Note: the PDK is modified. The flow below ran on IHP SG13G2 with a modified .lib file, in which the cells' delays, pin capacitances and power were randomly rescaled. The results are therefore not those of the original IHP SG13G2. The other PDK files (.lef, .gds, wire RC) are unchanged.

### config.mk
export PLATFORM = ihp-sg13g2
export DESIGN_NAME = unary_adder_driver_flat
export DESIGN_NICKNAME = d
export VERILOG_FILES = /design/src/rtl/unary_adder_driver_if.sv /design/src/rtl/unary_adder_driver.sv /design/src/flat_wrapper.sv
export SDC_FILE = /design/constraint.sdc
export NUM_CORES = 1
export LEC_CHECK = 0
export BUFFER_PORTS_ARGS = -buffer_cell sg13g2_buf_2
export CAP_MARGIN = 20
export CORE_AREA = 20 20 83 86
export DETAILED_ROUTE_END_ITERATION = 8
export DIE_AREA = 0 0 103 106
export LIB_FILES = /design/modified/sg13g2_stdcell_typ_1p20V_25C.lib
export PLACE_DENSITY = 0.91
export SLEW_MARGIN = 20
export SYNTH_ARGS = -nofsm -noshare
export SYNTH_HDL_FRONTEND = slang
export SYNTH_SLANG_ARGS = --single-unit
### constraint.sdc
create_clock -name clk -period 1.7 [get_ports clk]
set_clock_uncertainty 0.15 [all_clocks]
set_input_delay 0.17 -clock clk [delete_from_list [all_inputs] [get_ports clk]]
set_output_delay 0.17 -clock clk [all_outputs]
set_load 0.01 [all_outputs]
### src/rtl/unary_adder_driver_if.sv
// Operand handshake, unary adder stream and result bundle for unary_adder_driver.
// The slave modport is the driver block; the master modport is its surroundings.
interface unary_adder_driver_if #(
  parameter int unsigned VAL_W = 3,
  parameter int unsigned RES_W = 4
);
  logic             in_valid;
  logic             in_ready;
  logic [VAL_W-1:0] a_val;
  logic [VAL_W-1:0] b_val;
  logic             A;
  logic             B;
  logic             en;
  logic             read_or_write;
  logic             dout;
  logic             C;
  logic             res_valid;
  logic [RES_W-1:0] res_sum;
  logic             res_carry;

  modport master (
    output in_valid, a_val, b_val, dout, C,
    input  in_ready, A, B, en, read_or_write, res_valid, res_sum, res_carry
  );

  modport slave (
    input  in_valid, a_val, b_val, dout, C,
    output in_ready, A, B, en, read_or_write, res_valid, res_sum, res_carry
  );
endinterface

### src/rtl/unary_adder_driver.sv
// Drives two thermometer-coded operands into the serial unary adder, then counts the
// unary dout stream back into a binary sum together with the OR of the C flag.
module unary_adder_driver #(
  parameter int unsigned FRAME_LEN = 5,
  parameter int unsigned VAL_W     = 3,
  parameter int unsigned RES_W     = 4,
  parameter int unsigned DRAIN_LEN = 12
) (
  input logic                 clk,
  input logic                 rst_n,
  unary_adder_driver_if.slave bus
);

  localparam int unsigned KW = (FRAME_LEN > 1) ? $clog2(FRAME_LEN) : 1;
  localparam int unsigned DW = (DRAIN_LEN > 1) ? $clog2(DRAIN_LEN) : 1;

  typedef enum logic [1:0] {StIdle, StSend, StDrain, StDone} state_e;

  state_e           state_q;
  logic [KW-1:0]    k_q;
  logic [DW-1:0]    d_q;
  logic [VAL_W-1:0] a_lat_q;
  logic [VAL_W-1:0] b_lat_q;
  logic             a_q;
  logic             b_q;
  logic             en_q;
  logic             rw_q;
  logic             res_valid_q;
  logic [RES_W-1:0] res_sum_q;
  logic             res_carry_q;

  function automatic logic [VAL_W-1:0] clamp(input logic [VAL_W-1:0] v);
    return (v > VAL_W'(FRAME_LEN)) ? VAL_W'(FRAME_LEN) : v;
  endfunction

  always_ff @(posedge clk) begin
    if (!rst_n) begin
      state_q     <= StIdle;
      k_q         <= '0;
      d_q         <= '0;
      a_lat_q     <= '0;
      b_lat_q     <= '0;
      a_q         <= 1'b0;
      b_q         <= 1'b0;
      en_q        <= 1'b0;
      rw_q        <= 1'b0;
      res_valid_q <= 1'b0;
      res_sum_q   <= '0;
      res_carry_q <= 1'b0;
    end else begin
      res_valid_q <= 1'b0;

      // Sample dout/C in exactly the cycles the adder is presented with write mode.
      if (rw_q) begin
        if (bus.dout && (res_sum_q != '1)) begin
          res_sum_q <= res_sum_q + RES_W'(1);
        end
        res_carry_q <= res_carry_q | bus.C;
      end

      unique case (state_q)
        StIdle: begin
          en_q <= 1'b0;
          rw_q <= 1'b0;
          a_q  <= 1'b0;
          b_q  <= 1'b0;
          if (bus.in_valid) begin
            a_lat_q     <= clamp(bus.a_val);
            b_lat_q     <= clamp(bus.b_val);
            res_sum_q   <= '0;
            res_carry_q <= 1'b0;
            k_q         <= '0;
            state_q     <= StSend;
          end
        end
        StSend: begin
          en_q <= 1'b1;
          rw_q <= 1'b0;
          a_q  <= (int'(k_q) < int'(a_lat_q));
          b_q  <= (int'(k_q) < int'(b_lat_q));
          if (k_q == KW'(FRAME_LEN - 1)) begin
            k_q     <= '0;
            d_q     <= '0;
            state_q <= StDrain;
          end else begin
            k_q <= k_q + KW'(1);
          end
        end
        StDrain: begin
          en_q <= 1'b1;
          rw_q <= 1'b1;
          a_q  <= 1'b0;
          b_q  <= 1'b0;
          if (d_q == DW'(DRAIN_LEN - 1)) begin
            state_q <= StDone;
          end else begin
            d_q <= d_q + DW'(1);
          end
        end
        StDone: begin
          en_q        <= 1'b0;
          rw_q        <= 1'b0;
          a_q         <= 1'b0;
          b_q         <= 1'b0;
          res_valid_q <= 1'b1;
          state_q     <= StIdle;
        end
        default: state_q <= StIdle;
      endcase
    end
  end

  assign bus.in_ready      = (state_q == StIdle);
  assign bus.A             = a_q;
  assign bus.B             = b_q;
  assign bus.en            = en_q;
  assign bus.read_or_write = rw_q;
  assign bus.res_valid     = res_valid_q;
  assign bus.res_sum       = res_sum_q;
  assign bus.res_carry     = res_carry_q;

endmodule

### src/flat_wrapper.sv
// flat-port wrapper written by rule: the top's interface ports become plain ports
module unary_adder_driver_flat 
#(
  parameter int unsigned FRAME_LEN = 5,
  parameter int unsigned VAL_W     = 3,
  parameter int unsigned RES_W     = 4,
  parameter int unsigned DRAIN_LEN = 12
)
  (clk, rst_n, bus_in_valid, bus_a_val, bus_b_val, bus_dout, bus_C, bus_in_ready, bus_A, bus_B, bus_en, bus_read_or_write, bus_res_valid, bus_res_sum, bus_res_carry);
  unary_adder_driver_if #(.VAL_W(VAL_W), .RES_W(RES_W)) bus_i ();
  input logic clk;
  input logic rst_n;
  input wire logic [$bits(bus_i.in_valid)-1:0] bus_in_valid;
  input wire logic [$bits(bus_i.a_val)-1:0] bus_a_val;
  input wire logic [$bits(bus_i.b_val)-1:0] bus_b_val;
  input wire logic [$bits(bus_i.dout)-1:0] bus_dout;
  input wire logic [$bits(bus_i.C)-1:0] bus_C;
  output wire logic [$bits(bus_i.in_ready)-1:0] bus_in_ready;
  output wire logic [$bits(bus_i.A)-1:0] bus_A;
  output wire logic [$bits(bus_i.B)-1:0] bus_B;
  output wire logic [$bits(bus_i.en)-1:0] bus_en;
  output wire logic [$bits(bus_i.read_or_write)-1:0] bus_read_or_write;
  output wire logic [$bits(bus_i.res_valid)-1:0] bus_res_valid;
  output wire logic [$bits(bus_i.res_sum)-1:0] bus_res_sum;
  output wire logic [$bits(bus_i.res_carry)-1:0] bus_res_carry;
  assign bus_i.in_valid = bus_in_valid;
  assign bus_i.a_val = bus_a_val;
  assign bus_i.b_val = bus_b_val;
  assign bus_i.dout = bus_dout;
  assign bus_i.C = bus_C;
  assign bus_in_ready = bus_i.in_ready;
  assign bus_A = bus_i.A;
  assign bus_B = bus_i.B;
  assign bus_en = bus_i.en;
  assign bus_read_or_write = bus_i.read_or_write;
  assign bus_res_valid = bus_i.res_valid;
  assign bus_res_sum = bus_i.res_sum;
  assign bus_res_carry = bus_i.res_carry;
  unary_adder_driver #(.FRAME_LEN(FRAME_LEN), .VAL_W(VAL_W), .RES_W(RES_W), .DRAIN_LEN(DRAIN_LEN)) u_core (.clk(clk), .rst_n(rst_n), .bus(bus_i));
endmodule
### ihp-sg13g2_excerpts/config.mk
# Excerpt of ihp-sg13g2/config.mk
# A value set with ?= is a default, which the design's own settings replace.
export DONT_USE_CELLS += \
sg13g2_lgcp_1 \
sg13g2_sighold \
sg13g2_slgcp_1 \
sg13g2_dfrbp_2
export IO_PLACER_V ?= Metal2
export IO_PLACER_H ?= Metal3
export CORE_MARGIN ?= 17.5
export PLACE_DENSITY ?= 0.65
export MIN_ROUTING_LAYER    ?= Metal2
export MAX_ROUTING_LAYER    ?= Metal5
### ihp-sg13g2_excerpts/tech.lef
# Excerpt of ihp-sg13g2/lef/sg13g2_tech.lef
LAYER Metal1
  TYPE ROUTING ;
  DIRECTION HORIZONTAL ;
  PITCH 0.42 ;
  WIDTH 0.16 ;
END Metal1
LAYER Metal2
  TYPE ROUTING ;
  DIRECTION VERTICAL ;
  PITCH 0.48 ;
  WIDTH 0.20 ;
END Metal2
LAYER Metal3
  TYPE ROUTING ;
  DIRECTION HORIZONTAL ;
  PITCH 0.42 ;
  WIDTH 0.20 ;
END Metal3
LAYER Metal4
  TYPE ROUTING ;
  DIRECTION VERTICAL ;
  PITCH 0.48 ;
  WIDTH 0.20 ;
END Metal4
LAYER Metal5
  TYPE ROUTING ;
  DIRECTION HORIZONTAL ;
  PITCH 0.42 ;
  WIDTH 0.20 ;
END Metal5
# Excerpt of ihp-sg13g2/lef/sg13g2_stdcell.lef
SITE CoreSite
  CLASS CORE ;
  SIZE 0.48 BY 3.78 ;
END CoreSite
### ihp-sg13g2_excerpts/setRC.tcl
# Excerpt of ihp-sg13g2/setRC.tcl
# kohm/um and pF/um, for estimates until the routed wires are extracted.
set_layer_rc -layer Metal2 -resistance 2.53519E-03 -capacitance 1.69121E-04
set_layer_rc -layer Metal3 -resistance 1.54329E-03 -capacitance 1.82832E-04
set_layer_rc -layer Metal4 -resistance 6.31424E-04 -capacitance 1.66454E-04
set_layer_rc -layer Metal5 -resistance 6.84051E-04 -capacitance 8.57431E-05
set_wire_rc -signal -resistance 2.07259E-03 -capacitance 1.73072E-04
set_wire_rc -clock -resistance 2.48603E-03 -capacitance 1.44812E-04
### ihp-sg13g2_excerpts/modified/cells.lib
/* modified .lib: these are not the original PDK's values */
/* Excerpt of the modified library that the flow read. It holds, for a selection of cell families,
   the type with the most total area after synthesis of the first run. Some cells of the worst setup
   path after layout of the first run are included. Delay tables are given for some arcs of that
   path, cut to the rows and columns near its slews and loads. The other tables are samples, cut to
   their first index points. Everything else is left out. */
/* /design/modified/sg13g2_stdcell_typ_1p20V_25C.lib (modified) */
library (sg13g2_stdcell_typ_1p20V_25C) {
  delay_model : table_lookup;
  capacitive_load_unit (1,pf);
  leakage_power_unit : "1pW";
  time_unit : "1ns";
  voltage_unit : "1V";
  input_threshold_pct_fall : 50;
  input_threshold_pct_rise : 50;
  nom_voltage : 1.2;
  output_threshold_pct_fall : 50;
  output_threshold_pct_rise : 50;
  slew_lower_threshold_pct_fall : 20;
  slew_lower_threshold_pct_rise : 20;
  slew_upper_threshold_pct_fall : 80;
  slew_upper_threshold_pct_rise : 80;
  power_lut_template (POWER_7x7ds1) {
    variable_1 : input_transition_time;
    variable_2 : total_output_net_capacitance;
  }
  lu_table_template (TIMING_DELAY_7x7ds1) {
    variable_1 : input_net_transition;
    variable_2 : total_output_net_capacitance;
  }
  power_lut_template (passive_POWER_7x1ds1) {
    variable_1 : input_transition_time;
  }
  cell (sg13g2_a21oi_1) {
    area : 9.072;
    cell_leakage_power : 98.4502;
    pin (Y) {
      direction : "output";
      function : "!((A1*A2)+B1)";
      timing () {
        related_pin : "A1";
        timing_sense : negative_unate;
        timing_type : combinational;
        cell_rise (TIMING_DELAY_7x7ds1) {
          index_1 ("0.0186, 0.0966, 0.174");
          index_2 ("0.001, 0.0234");
          values ( \
            "0.0347135, 0.13224", \
            "0.0537594, 0.15626", \
            "0.0641851, 0.176454" \
          );
        }
      }
      internal_power () {
        related_pin : "B1";
        rise_power (POWER_7x7ds1) {
          index_1 ("0.0186, 0.0966, 0.174");
          index_2 ("0.001, 0.0234");
          values ( \
            "0.00337331, 0.00404636", \
            "0.0032839, 0.00367202", \
            "0.00351554, 0.00355687" \
          );
        }
      }
    }
    pin (A1) {
      direction : "input";
      capacitance : 0.00253169;
    }
    pin (A2) {
      direction : "input";
      capacitance : 0.00256157;
    }
    pin (B1) {
      direction : "input";
      capacitance : 0.00241776;
    }
  }
  cell (sg13g2_and3_1) {
    area : 12.7008;
    cell_leakage_power : 121.729;
    pin (X) {
      direction : "output";
      function : "(A*B*C)";
      timing () {
        related_pin : "A";
        timing_sense : positive_unate;
        timing_type : combinational;
        cell_rise (TIMING_DELAY_7x7ds1) {
          index_1 ("0.0186, 0.0966, 0.174");
          index_2 ("0.001, 0.0234, 0.039");
          values ( \
            "0.0818094, 0.150612, 0.190619", \
            "0.110747, 0.180014, 0.220283", \
            "0.131813, 0.202477, 0.242765" \
          );
        }
      }
    }
    pin (A) {
      direction : "input";
      capacitance : 0.00258643;
    }
    pin (B) {
      direction : "input";
      capacitance : 0.0025647;
    }
    pin (C) {
      direction : "input";
      capacitance : 0.00257293;
    }
  }
  cell (sg13g2_buf_1) {
    area : 7.2576;
    cell_leakage_power : 78.3251;
    pin (X) {
      direction : "output";
      function : "A";
      timing () {
        related_pin : "A";
        timing_sense : positive_unate;
        timing_type : combinational;
        cell_rise (TIMING_DELAY_7x7ds1) {
          index_1 ("0.0186, 0.0966");
          index_2 ("0.001, 0.0234, 0.039, 0.0648");
          values ( \
            "0.0318086, 0.0738016, 0.10169, 0.147724", \
            "0.0531036, 0.0955059, 0.12344, 0.169402" \
          );
        }
      }
    }
    pin (A) {
      direction : "input";
      capacitance : 0.00269343;
    }
  }
  cell (sg13g2_dfrbpq_1) {
    area : 48.9888;
    cell_leakage_power : 331.835;
    pin (Q) {
      direction : "output";
      function : "IQ";
      timing () {
        related_pin : "CLK";
        timing_sense : non_unate;
        timing_type : rising_edge;
        cell_rise (TIMING_DELAY_7x7ds1) {
          index_1 ("0.0186, 0.0966");
          index_2 ("0.001, 0.0234");
          values ( \
            "0.156312, 0.221556", \
            "0.193883, 0.259702" \
          );
        }
      }
    }
    pin (CLK) {
      direction : "input";
      capacitance : 0.00254811;
      internal_power () {
        rise_power (passive_POWER_7x1ds1) {
          index_1 ("0.0186, 0.0966");
          values ( \
            "0.0170121, 0.0164172" \
          );
        }
      }
    }
    pin (D) {
      direction : "input";
      capacitance : 0.00130605;
    }
    pin (RESET_B) {
      direction : "input";
      capacitance : 0.00467973;
    }
    ff (IQ,IQN) {
      clear : "RESET_B'";
      clocked_on : "CLK";
      next_state : "D";
    }
  }
  cell (sg13g2_inv_1) {
    area : 5.4432;
    cell_leakage_power : 76.8639;
    pin (Y) {
      direction : "output";
      function : "!(A)";
      timing () {
        related_pin : "A";
        timing_sense : negative_unate;
        timing_type : combinational;
        cell_rise (TIMING_DELAY_7x7ds1) {
          index_1 ("0.0186, 0.0966");
          index_2 ("0.001, 0.0234, 0.039");
          values ( \
            "0.0131614, 0.054334, 0.0820077", \
            "0.0254934, 0.0815226, 0.110299" \
          );
        }
      }
    }
    pin (A) {
      direction : "input";
      capacitance : 0.00249468;
    }
  }
  cell (sg13g2_mux2_1) {
    area : 18.144;
    cell_leakage_power : 285.753;
    pin (X) {
      direction : "output";
      function : "(!S*A0)+(S*A1)";
      timing () {
        related_pin : "A0";
        timing_sense : positive_unate;
        timing_type : combinational;
        cell_rise (TIMING_DELAY_7x7ds1) {
          index_1 ("0.0186, 0.0966, 0.174");
          index_2 ("0.001, 0.0234");
          values ( \
            "0.0536561, 0.101618", \
            "0.0777754, 0.125964", \
            "0.0941884, 0.142983" \
          );
        }
      }
    }
    pin (A0) {
      direction : "input";
      capacitance : 0.00286397;
    }
    pin (A1) {
      direction : "input";
      capacitance : 0.00297115;
    }
    pin (S) {
      direction : "input";
      capacitance : 0.00520182;
    }
  }
  cell (sg13g2_nand2_1) {
    area : 7.2576;
    cell_leakage_power : 61.7467;
    pin (Y) {
      direction : "output";
      function : "!(A*B)";
      timing () {
        related_pin : "B";
        timing_sense : negative_unate;
        timing_type : combinational;
        cell_rise (TIMING_DELAY_7x7ds1) {
          index_1 ("0.0186, 0.0966");
          index_2 ("0.001, 0.0234, 0.039");
          values ( \
            "0.0256847, 0.0875299, 0.12953", \
            "0.0506695, 0.129469, 0.172673" \
          );
        }
      }
    }
    pin (A) {
      direction : "input";
      capacitance : 0.00239532;
    }
    pin (B) {
      direction : "input";
      capacitance : 0.00247184;
    }
  }
  cell (sg13g2_nor2_1) {
    area : 7.2576;
    cell_leakage_power : 55.5587;
    pin (Y) {
      direction : "output";
      function : "!(A+B)";
      internal_power () {
        related_pin : "B";
        rise_power (POWER_7x7ds1) {
          index_1 ("0.0186, 0.0966, 0.174");
          index_2 ("0.001, 0.0234");
          values ( \
            "0.00276967, 0.00328771", \
            "0.00266624, 0.00297364", \
            "0.0028573, 0.00294622" \
          );
        }
      }
    }
    pin (A) {
      direction : "input";
      capacitance : 0.00243254;
    }
    pin (B) {
      direction : "input";
      capacitance : 0.00233525;
    }
  }
  cell (sg13g2_nor3_1) {
    area : 9.072;
    pin (Y) {
      direction : "output";
      function : "!(A+B+C)";
      timing () {
        related_pin : "A";
        timing_sense : negative_unate;
        timing_type : combinational;
        cell_fall (TIMING_DELAY_7x7ds1) {
          index_1 ("0.0186, 0.0966");
          index_2 ("0.001, 0.0234");
          values ( \
            "0.0322514, 0.0912917", \
            "0.0684466, 0.145781" \
          );
        }
      }
    }
    pin (A) {
      direction : "input";
      capacitance : 0.00240878;
    }
    pin (B) {
      direction : "input";
      capacitance : 0.00241781;
    }
    pin (C) {
      direction : "input";
      capacitance : 0.00231901;
    }
  }
  cell (sg13g2_o21ai_1) {
    area : 9.072;
    cell_leakage_power : 103.845;
    pin (Y) {
      direction : "output";
      function : "!((A1+A2)*B1)";
      timing () {
        related_pin : "A1";
        timing_sense : negative_unate;
        timing_type : combinational;
        cell_rise (TIMING_DELAY_7x7ds1) {
          index_1 ("0.0186, 0.0966, 0.174");
          index_2 ("0.001, 0.0234, 0.039");
          values ( \
            "0.0594889, 0.199028, 0.294576", \
            "0.08486, 0.227868, 0.323668", \
            "0.101357, 0.252551, 0.348701" \
          );
        }
      }
    }
    pin (A1) {
      direction : "input";
      capacitance : 0.00364127;
    }
    pin (A2) {
      direction : "input";
      capacitance : 0.00360785;
    }
    pin (B1) {
      direction : "input";
      capacitance : 0.0034664;
    }
  }
  cell (sg13g2_or2_1) {
    area : 9.072;
    cell_leakage_power : 127.533;
    pin (X) {
      direction : "output";
      function : "(A+B)";
      timing () {
        related_pin : "A";
        timing_sense : positive_unate;
        timing_type : combinational;
        cell_rise (TIMING_DELAY_7x7ds1) {
          index_1 ("0.0186, 0.0966, 0.174");
          index_2 ("0.001, 0.0234, 0.039");
          values ( \
            "0.047348, 0.102766, 0.13925", \
            "0.0785655, 0.134424, 0.170952", \
            "0.0986975, 0.155286, 0.19178" \
          );
        }
      }
    }
    pin (A) {
      direction : "input";
      capacitance : 0.00222187;
    }
    pin (B) {
      direction : "input";
      capacitance : 0.00206741;
    }
  }
  cell (sg13g2_tiehi) {
    area : 7.2576;
    cell_leakage_power : 71.4213;
    pin (L_HI) {
      direction : "output";
      function : "1";
    }
  }
  cell (sg13g2_xor2_1) {
    area : 14.5152;
    cell_leakage_power : 147.854;
    pin (X) {
      direction : "output";
      function : "(A^B)";
      timing () {
        related_pin : "A";
        timing_sense : non_unate;
        timing_type : combinational;
        cell_rise (TIMING_DELAY_7x7ds1) {
          index_1 ("0.0186, 0.0966");
          index_2 ("0.001, 0.0234, 0.039");
          values ( \
            "0.0722332, 0.23452, 0.345671", \
            "0.107428, 0.275233, 0.386745" \
          );
        }
      }
    }
    pin (A) {
      direction : "input";
      capacitance : 0.00568782;
    }
    pin (B) {
      direction : "input";
      capacitance : 0.00508425;
    }
  }
}
# results with the modified .lib
# Word level (Yosys, flattened, before mapping)
# Index checks and enable logic that the tools add are counted.
[totals] reg_bits=25 inputBits=11 output_inout_bits=11 wordCells=66
[op_classes] n_addsub=3 n_lt_le_gt_ge=4 n_eq_ne=10 mux=24 bitwise=1 reduce_logical=12
[ops] cell="$mux W4" n=6
[ops] cell="$mux W3" n=4
[ops] cell="$add A4 B1 Y4 const B" n=2
[ops] cell="$pmux W1 S2" n=4
[ops] cell="$pmux W2 S4" n=1
[ops] cell="$pmux W4 S2" n=1
[ops] cell="$gt A3 B3 Y1 const B" n=2
[ops] cell="$lt A3 B3 Y1" n=2
[ops] cell="$mux W2" n=3
[ops] cell="$pmux W3 S2" n=1
[ops] cell="$reduce_and A3 Y1" n=2
[ops] cell="$reduce_or A3 Y1" n=2
[ops] cell="$eq A2 B2 Y1 const B" n=2
[ops] cell="$eq A4 B4 Y1 const B" n=1
[ops] cell="$mux W1" n=4
[ops] cell="$ne A2 B1 Y1 const B" n=2
[ops] cell="$ne A2 B2 Y1 const B" n=2
[ops] cell="$ne A4 B4 Y1 const B" n=1
[ops] cell="$reduce_and A2 Y1" n=2
[ops] cell="$reduce_bool A2 Y1" n=2
[ops] cell="$reduce_or A2 Y1" n=2
[ops] cell="$add A3 B1 Y3 const B" n=1
[ops] cell="$eq A3 B3 Y1 const B" n=1
[ops] cell="$eq A2 B1 Y1 const B" n=1
[ops] cell="other kinds (3)" n=3

# Depth between registers and ports, before layout
# Gate-level depths: netlist of the first run.
[logic_depth] ltp_word=6 mapped_depth=4

# Worst setup path before layout of the first run
# Ideal clock, no wire load.
[synth_path] path_type="register to register" start="reg u_core.state_q[1]" end="reg u_core.d_q[3]" setup_ps=122 arrival_ps=761 required_time_ps=1428 slack_ps=667 path_stages_with_launch=5 period_less_slack_ps=1033 path_cell_list="dfrbpq_1 -> nor2b_2 -> nand4_1 -> xor2_1 -> nor2_2"
[synth_via] elab_chain_len=3 elab_cells_between_ends=7 cone_classes="eq/ne (4); mux (1); reduce/logical (2)"
[synth_lines] element="start: declaration" line_no="unary_adder_driver.sv:19" rtl="state_e state_q;"
[synth_lines] element="start signal: assignment" line_no="unary_adder_driver.sv:38" rtl="state_q <= StIdle;"
[synth_lines] element="start signal: assignment" line_no="unary_adder_driver.sv:73" rtl="state_q <= StSend;"
[synth_lines] element="start signal: assignment" line_no="unary_adder_driver.sv:84" rtl="state_q <= StDrain;"
[synth_lines] element="$eq A2 B2 Y1 / $eq A2 B1 Y1 (equally long branches)" line_no="unary_adder_driver.sv:61" rtl="unique case (state_q)"
[synth_lines] element="$ne A2 B2 Y1 (no source line), or another cell as far along"
[synth_lines] element="$reduce_and A3 Y1 (no source line)"
[synth_lines] element="end signal: assignment" line_no="unary_adder_driver.sv:97" rtl="d_q <= d_q + DW'(1);"
[synth_lines] element="end: declaration" line_no="unary_adder_driver.sv:21" rtl="logic [DW-1:0] d_q;"
# Parallel ways exist; a longest one is shown, timed or not.
# A chain may end at the register's enable or synchronous reset.

# Worst setup path in the final report of the first run
[layout_path] start="reg u_core.state_q[0]" end="reg u_core.d_q[1]"
# Same word-level chain as after synthesis.

# The excerpt's cells in the synthesized netlist of the first run
[synth_cells_by_type] cell_type="dfrbpq_1" n=25 area_um2=1224.7
[synth_cells_by_type] cell_type="a21oi_1" n=17 area_um2=154.2
[synth_cells_by_type] cell_type="nor2_1" n=15 area_um2=108.9
[synth_cells_by_type] cell_type="nand2_1" n=10 area_um2=72.6
[synth_cells_by_type] cell_type="nor3_1" n=8 area_um2=72.6
[synth_cells_by_type] cell_type="inv_1" n=12 area_um2=65.3
[synth_cells_by_type] cell_type="mux2_1" n=3 area_um2=54.4
[synth_cells_by_type] cell_type="o21ai_1" n=6 area_um2=54.4
[synth_cells_by_type] cell_type="and3_1" n=3 area_um2=38.1
[synth_cells_by_type] cell_type="xor2_1" n=1 area_um2=14.5
[synth_cells_by_type] cell_type="or2_1" n=1 area_um2=9.1
[synth_cells_by_type] cell_type="buf_1" n=1 area_um2=7.3
[synth_cells_by_type] cell_type="tiehi" n=1 area_um2=7.3
[synth_cells_by_type] cell_type="other types (12)" n=32 area_um2=328.3
[synth_cells_by_type] cell_type="total" n=135 area_um2=2211.7

# Slew, load and delay along the final worst setup path of the first run
# With extracted wires. A load is pins plus wire; the timer also models wire resistance, so a delay can differ from the table's value at that load.
[layout_path_start] path_type="register to register" launch_clock_arrival_ns=0.1235
[layout_path_arcs] cell_type="dfrbpq_1" pins="CLK->Q" edge_in_out="rise->rise" input_wire_delay_ns=0.0000 input_transition_ns=0.0417 output_load_pF=0.0145 arc_delay_ns=0.2067
[layout_path_arcs] cell_type="buf_1" pins="A->X" edge_in_out="rise->rise" input_wire_delay_ns=0.0000 input_transition_ns=0.0672 output_load_pF=0.0257 arc_delay_ns=0.0913
[layout_path_arcs] cell_type="nor2b_1" pins="B_N->Y" edge_in_out="rise->rise" input_wire_delay_ns=0.0001 input_transition_ns=0.0709 output_load_pF=0.0215 arc_delay_ns=0.2489
[layout_path_arcs] cell_type="nand3_1" pins="B->Y" edge_in_out="rise->fall" input_wire_delay_ns=0.0001 input_transition_ns=0.2231 output_load_pF=0.0064 arc_delay_ns=0.1399
[layout_path_arcs] cell_type="nand2_1" pins="B->Y" edge_in_out="fall->rise" input_wire_delay_ns=0.0000 input_transition_ns=0.0947 output_load_pF=0.0188 arc_delay_ns=0.1121
[layout_path_arcs] cell_type="nor3_1" pins="A->Y" edge_in_out="rise->fall" input_wire_delay_ns=0.0002 input_transition_ns=0.0949 output_load_pF=0.0027 arc_delay_ns=0.0736
[layout_path_end] arrival_ns=0.9966 required_time_ns=1.5571 slack_ns=0.5605

# results with the modified .lib
==> flow_metrics.py, run 1 <==
metrics = {
    "timing": {
        "slew_headroom": 0.911,
        "setup_tns_ns": 0,
        "worstMarginPinSlew_ns": 0.223,
        "finalCritPeriodShare": 0.670,
        "fmax_mhz": 878,
        "rsz0062_at_grt": "no",
        "fin_crit_ns": 1.14,
        "drv_slew": 0,
        "drv_fanout": 0,
        "setup-violations-final": 0,
        "hold_viol": 0,
    },
    "detailed_routing": {
        "drc": 0,
        "wirelength_mm": 3.64,
        "final_antenna_net_count": 0,
        "drt-initial-drc-count": 110,
        "wire_per_inst_um": 19.1,
        "drtPass1Iterations": 4,
        "vias_per_cell": 5.45,
        "vias": 1040,
    },
    "floorplan": {
        "start_util": 0.586,
        "rows": 16,
        "io_pins": 22,
        "core-area_mm2": 0.00377,
        "die-area_mm2": 0.0109,
        "tap_cells": 0,
        "die_h_um": 106,
        "die_x_um": 103,
    },
    "clocking": {
        "htree_levels": 2,
        "clock_latency_ns": 0.13,
        "postCtsResizedCells": 0,
        "cts_tree": "built",
        "cts_buffers": 5,
        "cts.clk_slew.worst_paths_ns": 0.05,
        "clock_sinks": 25,
        "clock-root-buffer": "buf_2",
        "cts_hold_buf": 0,
        "cts_setup_buffers": 0,
        "ctsLongestPathBuffers": 2,
    },
    "critical_path": {
        "crit_buf_inv": 1,
        "r2r_slack_ns": 0.56,
        "critical_path_depth": 5,
        "r2r_start": "u_core.state_q[0]$_SDFFE_PN0P_",
        "path_cells": "buf_1, nor2b_1, nand3_1, nand2_1, nor3_1",
        "criticalPathCategory": "flip-flop to flip-flop",
        "cp-end-kind": "flip-flop",
        "r2r_cells": 5,
        "startpoint_type": "flip-flop",
        "critPathSlowestCell": "nor2b_1",
        "critPathRequiredTime_ns": 1.56,
        "r2r-end": "u_core.d_q[1]$_SDFFE_PN0P_",
        "cpLargestDelayFamily": "simple AND/OR/NAND/NOR gates",
        "arrival_ns": 1.00,
        "crit_fanout": 7,
        "cpPeakStageDelay_ns": 0.25,
    },
    "global_routing": {
        "grtUsagemetal3": 0.0681,
        "grt_pass1_wl_mm": 5.84,
        "antenna_found_initial": 0,
        "use_metal4": 0,
        "grt_pass1_vias": 946,
        "busiest_layer": "Metal2",
        "grt_max_degree": 9,
        "overflow": 0,
        "metal2_usage": 0.143,
        "gr-usage-all-layers": 0.0498,
    },
    "cells_and_area": {
        "final_cell_mix": "buf_2, dfrbpq_1, tiehi",
        "utilization": 0.706,
        "mostFrequentLayoutCell": "buf_2",
        "nNetsFinal": 201,
        "drive_gt1_frac": 0.157,
        "area_growth_pct": 20.5,
        "antennaDiodeCount": 0,
    },
    "placed_design": {
        "place_congestion": 0.506,
        "io_buffer_count": 21,
        "hpwlAfterDp_mm": 2.89,
    },
    "synth": {
        "avgSynthCellArea_um2": 16.4,
        "ys.warnings.count": 1,
        "synth_top_cell_area_share": 0.554,
        "synthDistinctLibCells": 25,
        "synth-seq-area-share": 0.554,
        "synthCells": 135,
        "synth_area_leader_cell": "dfrbpq_1",
        "synth_seq_cells": 25,
        "synthTopCellsByArea": "dfrbpq_1, a21oi_1, nor2_1, nand2_1, nor3_1",
        "synth.cell_area_mm2": 0.00221,
    },
    "run_status": {
        "status": "finished clean",
    },
    "power": {
        "clockPowerShare": 0.131,
        "power_switching_uw": 163,
        "p_leak_nw": 85.9,
        "p_per_area_mw_per_mm2": 569,
        "seqPwrFrac": 0.826,
        "p_int_mw": 1.35,
        "comb_power_share": 0.042,
        "ir_worst_vdd_mv": 3.12,
        "p_sw_frac": 0.107,
    },
    "run": {
        "maxCapViolations": 0,
    },
    "min_path": {
        "hp-start": "bus_a_val[2]",
        "holdPathStages": 3,
        "min_to": "u_core.a_lat_q[2]$_SDFFE_PN0P_",
        "min_path_type": "input port to flip-flop",
    },
}
==> registers in the layout (all words and copies together), names as in the netlist <==
register / flops
u_core.bus.res_valid: 1
u_core.bus.res_sum: 4
u_core.b_lat_q: 3
u_core.state_q: 2
u_core.bus.read_or_write: 1
u_core.bus.en: 1
u_core.bus.res_carry: 1
u_core.bus.A: 1
u_core.k_q: 3
u_core.bus.B: 1
u_core.d_q: 4
u_core.a_lat_q: 3
==> layer usage <==
| metal | up-vias | routed length (µm) |
|---|---|---|
| Metal2 | 446 | 1960 |
| Metal4 | 0 | 111 |
| Metal3 | 24 | 1570 |
| Metal1 | 570 | - |
| Metal5 | - | 0 |
==> power by group through the flow <==
stage | registers [mW] | clock network, mW | logic (mW)
after CTS | 1.25 | 0.204 | 0.0633
final | 1.25 | 0.199 | 0.0643
after floorplan | 1.27 | 0 | 0.0379
after global placement | 1.27 | 0 | 0.0604
after detailed placement | 1.27 | 0 | 0.0631
after global routing | 1.25 | 0.221 | 0.0728
==> cell usage after synthesis <==
cell	instances
dfrbpq_1	25
a21oi_1	17
nor2_1	15
inv_1	12
nand2_1	10
nor3_1	8
nand3_1	6
o21ai_1	6
nand4_1	5
nor2b_1	5
nand2b_1	4
and3_1	3
mux2_1	3
a221oi_1	2
a22oi_1	2
and2_1	2
nor2_2	2
a21o_1	1
buf_1	1
nand2_2	1
nor2b_2	1
nor4_1	1
or2_1	1
tiehi	1
xor2_1	1
==> cell type report <==
class / count / area (µm²)
flip-flops and latches: 25 / 1220
fillers: 182 / 1110
multi-input cells: 96 / 907
repair buffers: 25 / 220
tie cells: 25 / 181
clock buffers: 8 / 67.1
inverters: 12 / 65.3
==> worst register-to-register path, stage by stage, from the launching register on <==
cell and delay (ns):
dfrbpq_1 0.21, buf_1 0.09, nor2b_1 0.25, nand3_1 0.14, nand2_1 0.11, nor3_1 0.07
==> how the worst max path moves through the flow <==
stage | start | end | slack, ns
after floorplan | u_core.state_q[1]$_SDFFE_PN0P_ | u_core.d_q[3]$_SDFFE_PN0P_ | 0.67
after global placement | u_core.state_q[0]$_SDFFE_PN0P_ | u_core.d_q[1]$_SDFFE_PN0P_ | 0.63
after detailed placement | u_core.state_q[0]$_SDFFE_PN0P_ | u_core.d_q[1]$_SDFFE_PN0P_ | 0.59
after CTS | u_core.state_q[0]$_SDFFE_PN0P_ | u_core.d_q[1]$_SDFFE_PN0P_ | 0.58
after global routing | u_core.state_q[0]$_SDFFE_PN0P_ | u_core.d_q[1]$_SDFFE_PN0P_ | 0.45
final | u_core.state_q[0]$_SDFFE_PN0P_ | u_core.d_q[1]$_SDFFE_PN0P_ | 0.56
==> per-stage QoR <==
stage | area [µm²] | hold slack [ns] | power (mW) | setup WS (ns) | cells
after global routing | 2670 | 0.0182 | 1.55 | 0.453 | 191
after floorplan | 2390 | 0.0903 | 1.31 | 0.667 | 159
after global placement | 2600 | 0.112 | 1.33 | 0.630 | 183
after CTS | 2670 | 0.0219 | 1.52 | 0.575 | 191
final | 2670 | 0.0241 | 1.52 | 0.561 | 191
after detailed placement | 2600 | 0.114 | 1.33 | 0.588 | 183
==> logic make-up after synthesis <==
| group | count (synthesis) | share of synthesized area |
|---|---|---|
| AND/OR/NAND/NOR | 64 | 0.256 |
| AO/OA/AOI/OAI | 28 | 0.123 |
| flip-flops | 25 | 0.554 |
| buffers and inverters | 13 | 0.0328 |
| multiplexers | 3 | 0.0246 |
| XOR/XNOR | 1 | 0.00656 |
| other | 1 | 0.00328 |
(Power assumes the default switching activity.)
==> run 2: changes to the inputs <==
- CORE_AREA: 20 20 83 86 -> default
- CORE_MARGIN: default -> 20
- CORE_UTILIZATION: default -> 55
- DIE_AREA: 0 0 103 106 -> default
- PLACE_DENSITY: 0.91 -> 0.89
- clock period: 1.7 -> 1.05 ns (I/O delays scaled with it)
# results with the modified .lib
==> flow_metrics.py, run 2 (same netlist as run 1, synthesis figures left out) <==
metrics = {
    "run_status": {
        "status": "finished clean",
    },
    "detailed_routing": {
        "final_antenna_net_count": 0,
        "drtPass1Iterations": 4,
        "vias": 1112,
        "wire_per_inst_um": 20.3,
        "drc": 0,
        "vias_per_cell": 5.56,
        "wirelength_mm": 4.07,
        "drt-initial-drc-count": 134,
    },
    "timing": {
        "worstMarginPinSlew_ns": 0.154,
        "fmax_mhz": 1010,
        "setup-violations-final": 0,
        "setup_tns_ns": 0,
        "drv_slew": 0,
        "hold_viol": 0,
        "finalWorstSetupSlack_ns": 0.0564,
        "fin_crit_ns": 0.994,
        "finalCritPeriodShare": 0.946,
        "slew_headroom": 0.939,
        "drv_fanout": 0,
    },
    "floorplan": {
        "io_pins": 22,
        "die_h_um": 103,
        "tap_cells": 0,
        "die-area_mm2": 0.0107,
        "die_x_um": 103,
        "start_util": 0.582,
        "core-area_mm2": 0.00380,
        "rows": 16,
    },
    "min_path": {
        "min_to": "u_core.b_lat_q[0]$_SDFFE_PN0P_",
        "hp-start": "bus_b_val[0]",
        "holdPathStages": 4,
        "min_path_type": "input port to flip-flop",
    },
    "global_routing": {
        "grt_pass1_wl_mm": 6.42,
        "overflow": 0,
        "antenna_found_initial": 0,
        "gr-usage-all-layers": 0.0549,
        "grt_max_degree": 9,
        "grt_pass1_vias": 1059,
    },
    "critical_path": {
        "critPathSlowestCell": "dfrbpq_2",
        "arrival_ns": 0.85,
        "r2r_cells": 4,
        "r2r_start": "u_core.state_q[1]$_SDFFE_PN0P_",
        "r2r_slack_ns": 0.06,
        "crit_fanout": 5,
        "cp-end-kind": "flip-flop",
        "cpPeakStageDelay_ns": 0.21,
        "r2r-end": "u_core.d_q[3]$_SDFFE_PN0P_",
        "startpoint_type": "flip-flop",
        "criticalPathCategory": "flip-flop to flip-flop",
        "path_cells": "nor2b_2, nand4_1, xor2_1, nor2_2",
        "critPathRequiredTime_ns": 0.90,
    },
    "cells_and_area": {
        "nNetsFinal": 210,
        "fillCellCount": 158,
        "mostFrequentLayoutCell": "buf_2",
        "final_cell_mix": "buf_2, tiehi, dfrbpq_1",
        "multi_input_area_um2": 922,
        "utilization": 0.740,
        "area_growth_pct": 27.2,
        "antennaDiodeCount": 0,
        "drive_gt1_frac": 0.175,
        "seqCellArea_mm2": 0.00123,
    },
    "clocking": {
        "ctsLongestPathBuffers": 2,
        "clock_latency_ns": 0.13,
        "clock-root-buffer": "buf_2",
        "cts_tree": "built",
        "htree_levels": 2,
        "cts.clk_slew.worst_paths_ns": 0.05,
        "clock_sinks": 25,
        "cts_buffers": 5,
        "cts_setup_buffers": 0,
    },
    "placed_design": {
        "pre_cts_ws_ns": 0.0198,
        "place_congestion": 0.484,
        "io_buffer_count": 21,
        "hpwlAfterDp_mm": 2.98,
    },
    "power": {
        "ir_worst_vdd_mv": 4.61,
        "p_per_area_mw_per_mm2": 882,
        "p_leak_nw": 80.5,
        "power.total_mw": 2.48,
    },
    "run": {
        "maxCapViolations": 0,
    },
}
-- run 2: cell types whose count changed in the layout (fill, tap and decap cells not counted), sizes merged --
cell	previous run	this run
dlygate4sd3	0	7
buf	33	35
-- run 2: worst max path at each step --
stage / from / end / depth (start not counted)
after floorplan: u_core.state_q[1]$_SDFFE_PN0P_ / u_core.d_q[3]$_SDFFE_PN0P_ / 4
after global placement: u_core.state_q[0]$_SDFFE_PN0P_ / u_core.d_q[1]$_SDFFE_PN0P_ / 4
after detailed placement: u_core.state_q[0]$_SDFFE_PN0P_ / u_core.bus.res_sum[2]$_SDFF_PN0_ / 5
after CTS: u_core.state_q[0]$_SDFFE_PN0P_ / u_core.d_q[1]$_SDFFE_PN0P_ / 4
after global routing: u_core.state_q[0]$_SDFFE_PN0P_ / u_core.bus.res_sum[1]$_SDFF_PN0_ / 5
final: u_core.state_q[1]$_SDFFE_PN0P_ / u_core.d_q[3]$_SDFFE_PN0P_ / 4
-- run 2: what timing repair did --
action,CTS,global route
hold buffers,7,0
hold endpoints to repair,7,0
setup endpoints to repair,1,6
resized for setup,1,4
cloned,0,0
-- run 2: layout make-up --
class                      count  share of cell area
inverter                      12              0.0232
timing repair buffer          34               0.124
clock buffer                   8              0.0239
multi-input combinational     96               0.328
tie                           25              0.0645
sequential                    25               0.437
-- run 2: through the flow --
stage,cells,hold WS [ns],cell area [µm²]
6_report,200,0.0111,2810
5_1_grt,200,0.00810,2810
4_1_cts,200,0.0137,2800
3_5_place_dp,185,0.103,2610
3_3_place_gp,185,0.0987,2610
2_1_floorplan,159,0.0253,2390
-- run 2: routing by layer --
| metal | share of wire | GRT usage | routed length, µm | up-vias |
|---|---|---|---|---|
| Metal5 | 0 | 0 | 0 | - |
| Metal4 | 0.039 | 0 | 158 | 0 |
| Metal3 | 0.38 | 0.0709 | 1550 | 35 |
| Metal2 | 0.58 | 0.161 | 2360 | 487 |
| Metal1 | - | - | - | 590 |
-- run 2: critical path, delay by kind of cell (launching register included) --
kind | cells | cell delay [ns]
flip-flops | 1 | 0.21
XOR/XNOR | 1 | 0.16
AND/OR/NAND/NOR | 3 | 0.35
-- run 2: power breakdown --
part	switching, mW	total [mW]	internal [mW]
registers	0.00997	2.03	2.02
logic	0.0629	0.124	0.0615
clock network	0.198	0.325	0.127
==> run 3: changes to the inputs <==
- ABC_AREA: default -> 1
# results with the modified .lib
==> flow_metrics.py, run 3 <==
metrics = {
    "timing": {
        "worstMarginPinSlew_ns": 0.137,
        "setup_tns_ns": 0,
        "setup-violations-final": 0,
        "slew_headroom": 0.945,
        "rsz0062_at_grt": "no",
        "fmax_mhz": 1100,
        "fin_crit_ns": 0.913,
        "finalCritPeriodShare": 0.870,
        "drv_fanout": 0,
        "drv_slew": 0,
        "hold_viol": 0,
    },
    "critical_path": {
        "r2r_cells": 5,
        "r2r-end": "u_core.b_lat_q[2]$_SDFFE_PN0P_",
        "crit_fanout": 8,
        "startpoint_type": "input port",
        "arrival_ns": 0.77,
        "r2r_start": "u_core.state_q[0]$_SDFFE_PN0P_",
        "cp-end-kind": "flip-flop",
        "critPathRequiredTime_ns": 0.91,
        "criticalPathCategory": "input port to flip-flop",
        "r2r_slack_ns": 0.15,
    },
    "clocking": {
        "ctsLongestPathBuffers": 2,
        "cts.clk_slew.worst_paths_ns": 0.05,
        "cts_tree": "built",
        "cts_setup_buffers": 0,
        "htree_levels": 2,
        "clock_latency_ns": 0.12,
        "cts_buffers": 5,
        "clock-root-buffer": "buf_2",
        "clock_sinks": 25,
    },
    "detailed_routing": {
        "route.metal4.wl_um": 121,
        "wire_per_inst_um": 19.9,
        "final_antenna_net_count": 0,
        "drtPass1Iterations": 4,
        "drc": 0,
        "wl_metal2_mm": 2.27,
        "routed-wl-metal3_mm": 1.69,
        "vias_per_cell": 5.31,
        "drt-initial-drc-count": 63,
        "vias": 1094,
        "wirelength_mm": 4.09,
    },
    "synth": {
        "synth.cell_area_mm2": 0.00225,
        "avgSynthCellArea_um2": 15.4,
        "synthDistinctLibCells": 24,
        "synthTopCellsByArea": "dfrbpq_1, a21oi_1, inv_1, nand2_1, nand2_2",
        "yosysMostFrequentCell": "inv_1",
        "synth_area_leader_cell": "dfrbpq_1",
        "synth_common_cells": "inv_1, a21oi_1, dfrbpq_1",
        "synth_top_cell_area_share": 0.544,
        "synthFlopType": "dfrbpq_1",
        "synthCells": 146,
        "synth_seq_cells": 25,
        "synth-seq-area-share": 0.544,
        "ys.warnings.count": 1,
    },
    "floorplan": {
        "die_h_um": 104,
        "rows": 16,
        "die-area_mm2": 0.0108,
        "io_pins": 22,
        "tap_cells": 0,
        "start_util": 0.588,
        "die_x_um": 104,
        "core-area_mm2": 0.00383,
    },
    "run_status": {
        "status": "finished clean",
    },
    "global_routing": {
        "grt_pass1_wl_mm": 6.78,
        "overflow": 0,
        "antenna_found_initial": 0,
        "grt_pass1_vias": 1124,
        "grt_max_degree": 9,
        "gr-usage-all-layers": 0.0582,
    },
    "min_path": {
        "holdPathStages": 4,
        "min_path_type": "input port to flip-flop",
        "hp-start": "bus_C",
        "min_to": "u_core.bus.res_carry$_SDFF_PN0_",
    },
    "power": {
        "p_leak_nw": 83.8,
        "p_per_area_mw_per_mm2": 892,
        "ir_worst_vdd_mv": 11.6,
    },
    "cells_and_area": {
        "multi_input_area_um2": 855,
        "antennaDiodeCount": 0,
        "fillCellCount": 170,
        "mostFrequentLayoutCell": "inv_1",
        "final_cell_mix": "inv_1, buf_2, a21oi_1, dfrbpq_1, tiehi",
        "area_growth_pct": 23.4,
        "seqCellArea_mm2": 0.00122,
        "fin_cells": 206,
        "nNetsFinal": 216,
        "drive_gt1_frac": 0.204,
    },
    "placed_design": {
        "place_inst": 193,
        "place_congestion": 0.517,
        "io_buffer_count": 21,
        "hpwlAfterDp_mm": 3.17,
    },
    "run": {
        "maxCapViolations": 0,
    },
}
-- run 3: changes by cell type in the layout (fill, tap and decap cells not counted), sizes merged, moves of 4 or more --
cell	before	now
a21oi	17	27
nor3	8	1
nor2b	6	1
buf	35	31
nand2	11	27
inv	12	29
nor2	17	6
-- run 3: report_power, final --
part	switching, mW	internal (mW)
Combinational	0.0642	0.0561
Clock	0.191	0.127
Sequential	0.0112	2.03
Total	0.266	2.21
-- run 3: cells by family (layout without fill, tap and decap cells) --
logic type | Yosys count | in the layout | share of synthesized area
AOI/OAI and AO/OA | 36 | 36 | 0.156
xor gates and xnor gates | 1 | 1 | 0.00645
buffers and inverters | 29 | 65 | 0.0733
DFF | 25 | 25 | 0.544
other | 1 | 25 | 0.00322
and+or+nand+nor | 54 | 54 | 0.217
-- run 3: worst max path at each step --
stage / startpoint / slack (ns) / endpoint
2_1_floorplan: u_core.bus.res_sum[1]$_SDFF_PN0_ / 0.24 / u_core.bus.res_sum[2]$_SDFF_PN0_
3_3_place_gp: u_core.state_q[0]$_SDFFE_PN0P_ / 0.20 / u_core.b_lat_q[1]$_SDFFE_PN0P_
3_5_place_dp: u_core.state_q[1]$_SDFFE_PN0P_ / 0.16 / u_core.b_lat_q[2]$_SDFFE_PN0P_
4_1_cts: u_core.state_q[0]$_SDFFE_PN0P_ / 0.14 / u_core.b_lat_q[2]$_SDFFE_PN0P_
5_1_grt: rst_n / 0.07 / u_core.bus.res_sum[1]$_SDFF_PN0_
6_report: rst_n / 0.14 / u_core.bus.res_sum[1]$_SDFF_PN0_
-- run 3: area by class of cell --
| class | count | area share |
|---|---|---|
| flip-flops and latches | 25 | 0.441 |
| tie cells | 25 | 0.0653 |
| multi-input cells | 91 | 0.307 |
| repair buffers | 28 | 0.103 |
| clock buffers | 8 | 0.0242 |
| inverters | 29 | 0.0594 |
-- run 3: metal layers --
| layer | global-route usage | part of all wire | vias up |
|---|---|---|---|
| Metal5 | 0 | 0 | - |
| Metal4 | 0 | 0.030 | 0 |
| Metal3 | 0.0821 | 0.41 | 30 |
| Metal2 | 0.162 | 0.56 | 479 |
| Metal1 | - | - | 585 |
-- run 3: timing repair --
| action | 4_1_cts | 5_1_grt |
|---|---|---|
| endpoints found under the setup margin | 0 | 0 |
| hold endpoints to repair | 3 | 0 |
| hold buffers | 5 | 0 |
| resized for setup | 0 | 0 |
-- run 3: stage by stage --
stage / area (µm²) / setup slack, ns / util / power (mW) / hold WS (ns)
2_1_floorplan: 2430 / 0.239 / - / 2.13 / 0.0291
3_3_place_gp: 2630 / 0.197 / 0.687 / 2.17 / 0.110
3_5_place_dp: 2630 / 0.159 / 0.687 / 2.17 / 0.112
4_1_cts: 2780 / 0.140 / 0.725 / 2.48 / 0.0156
5_1_grt: 2780 / 0.0745 / 0.725 / 2.54 / 0.0164
6_report: 2780 / 0.137 / 0.725 / 2.48 / 0.0200
-- run 3: worst max-delay path: stages --
cell,delay (ns)
dlygate4sd3_1,0.23
buf_2,0.05
buf_1,0.10
nand2_2,0.15
inv_1,0.04
nand2_1,0.05
a21oi_1,0.05
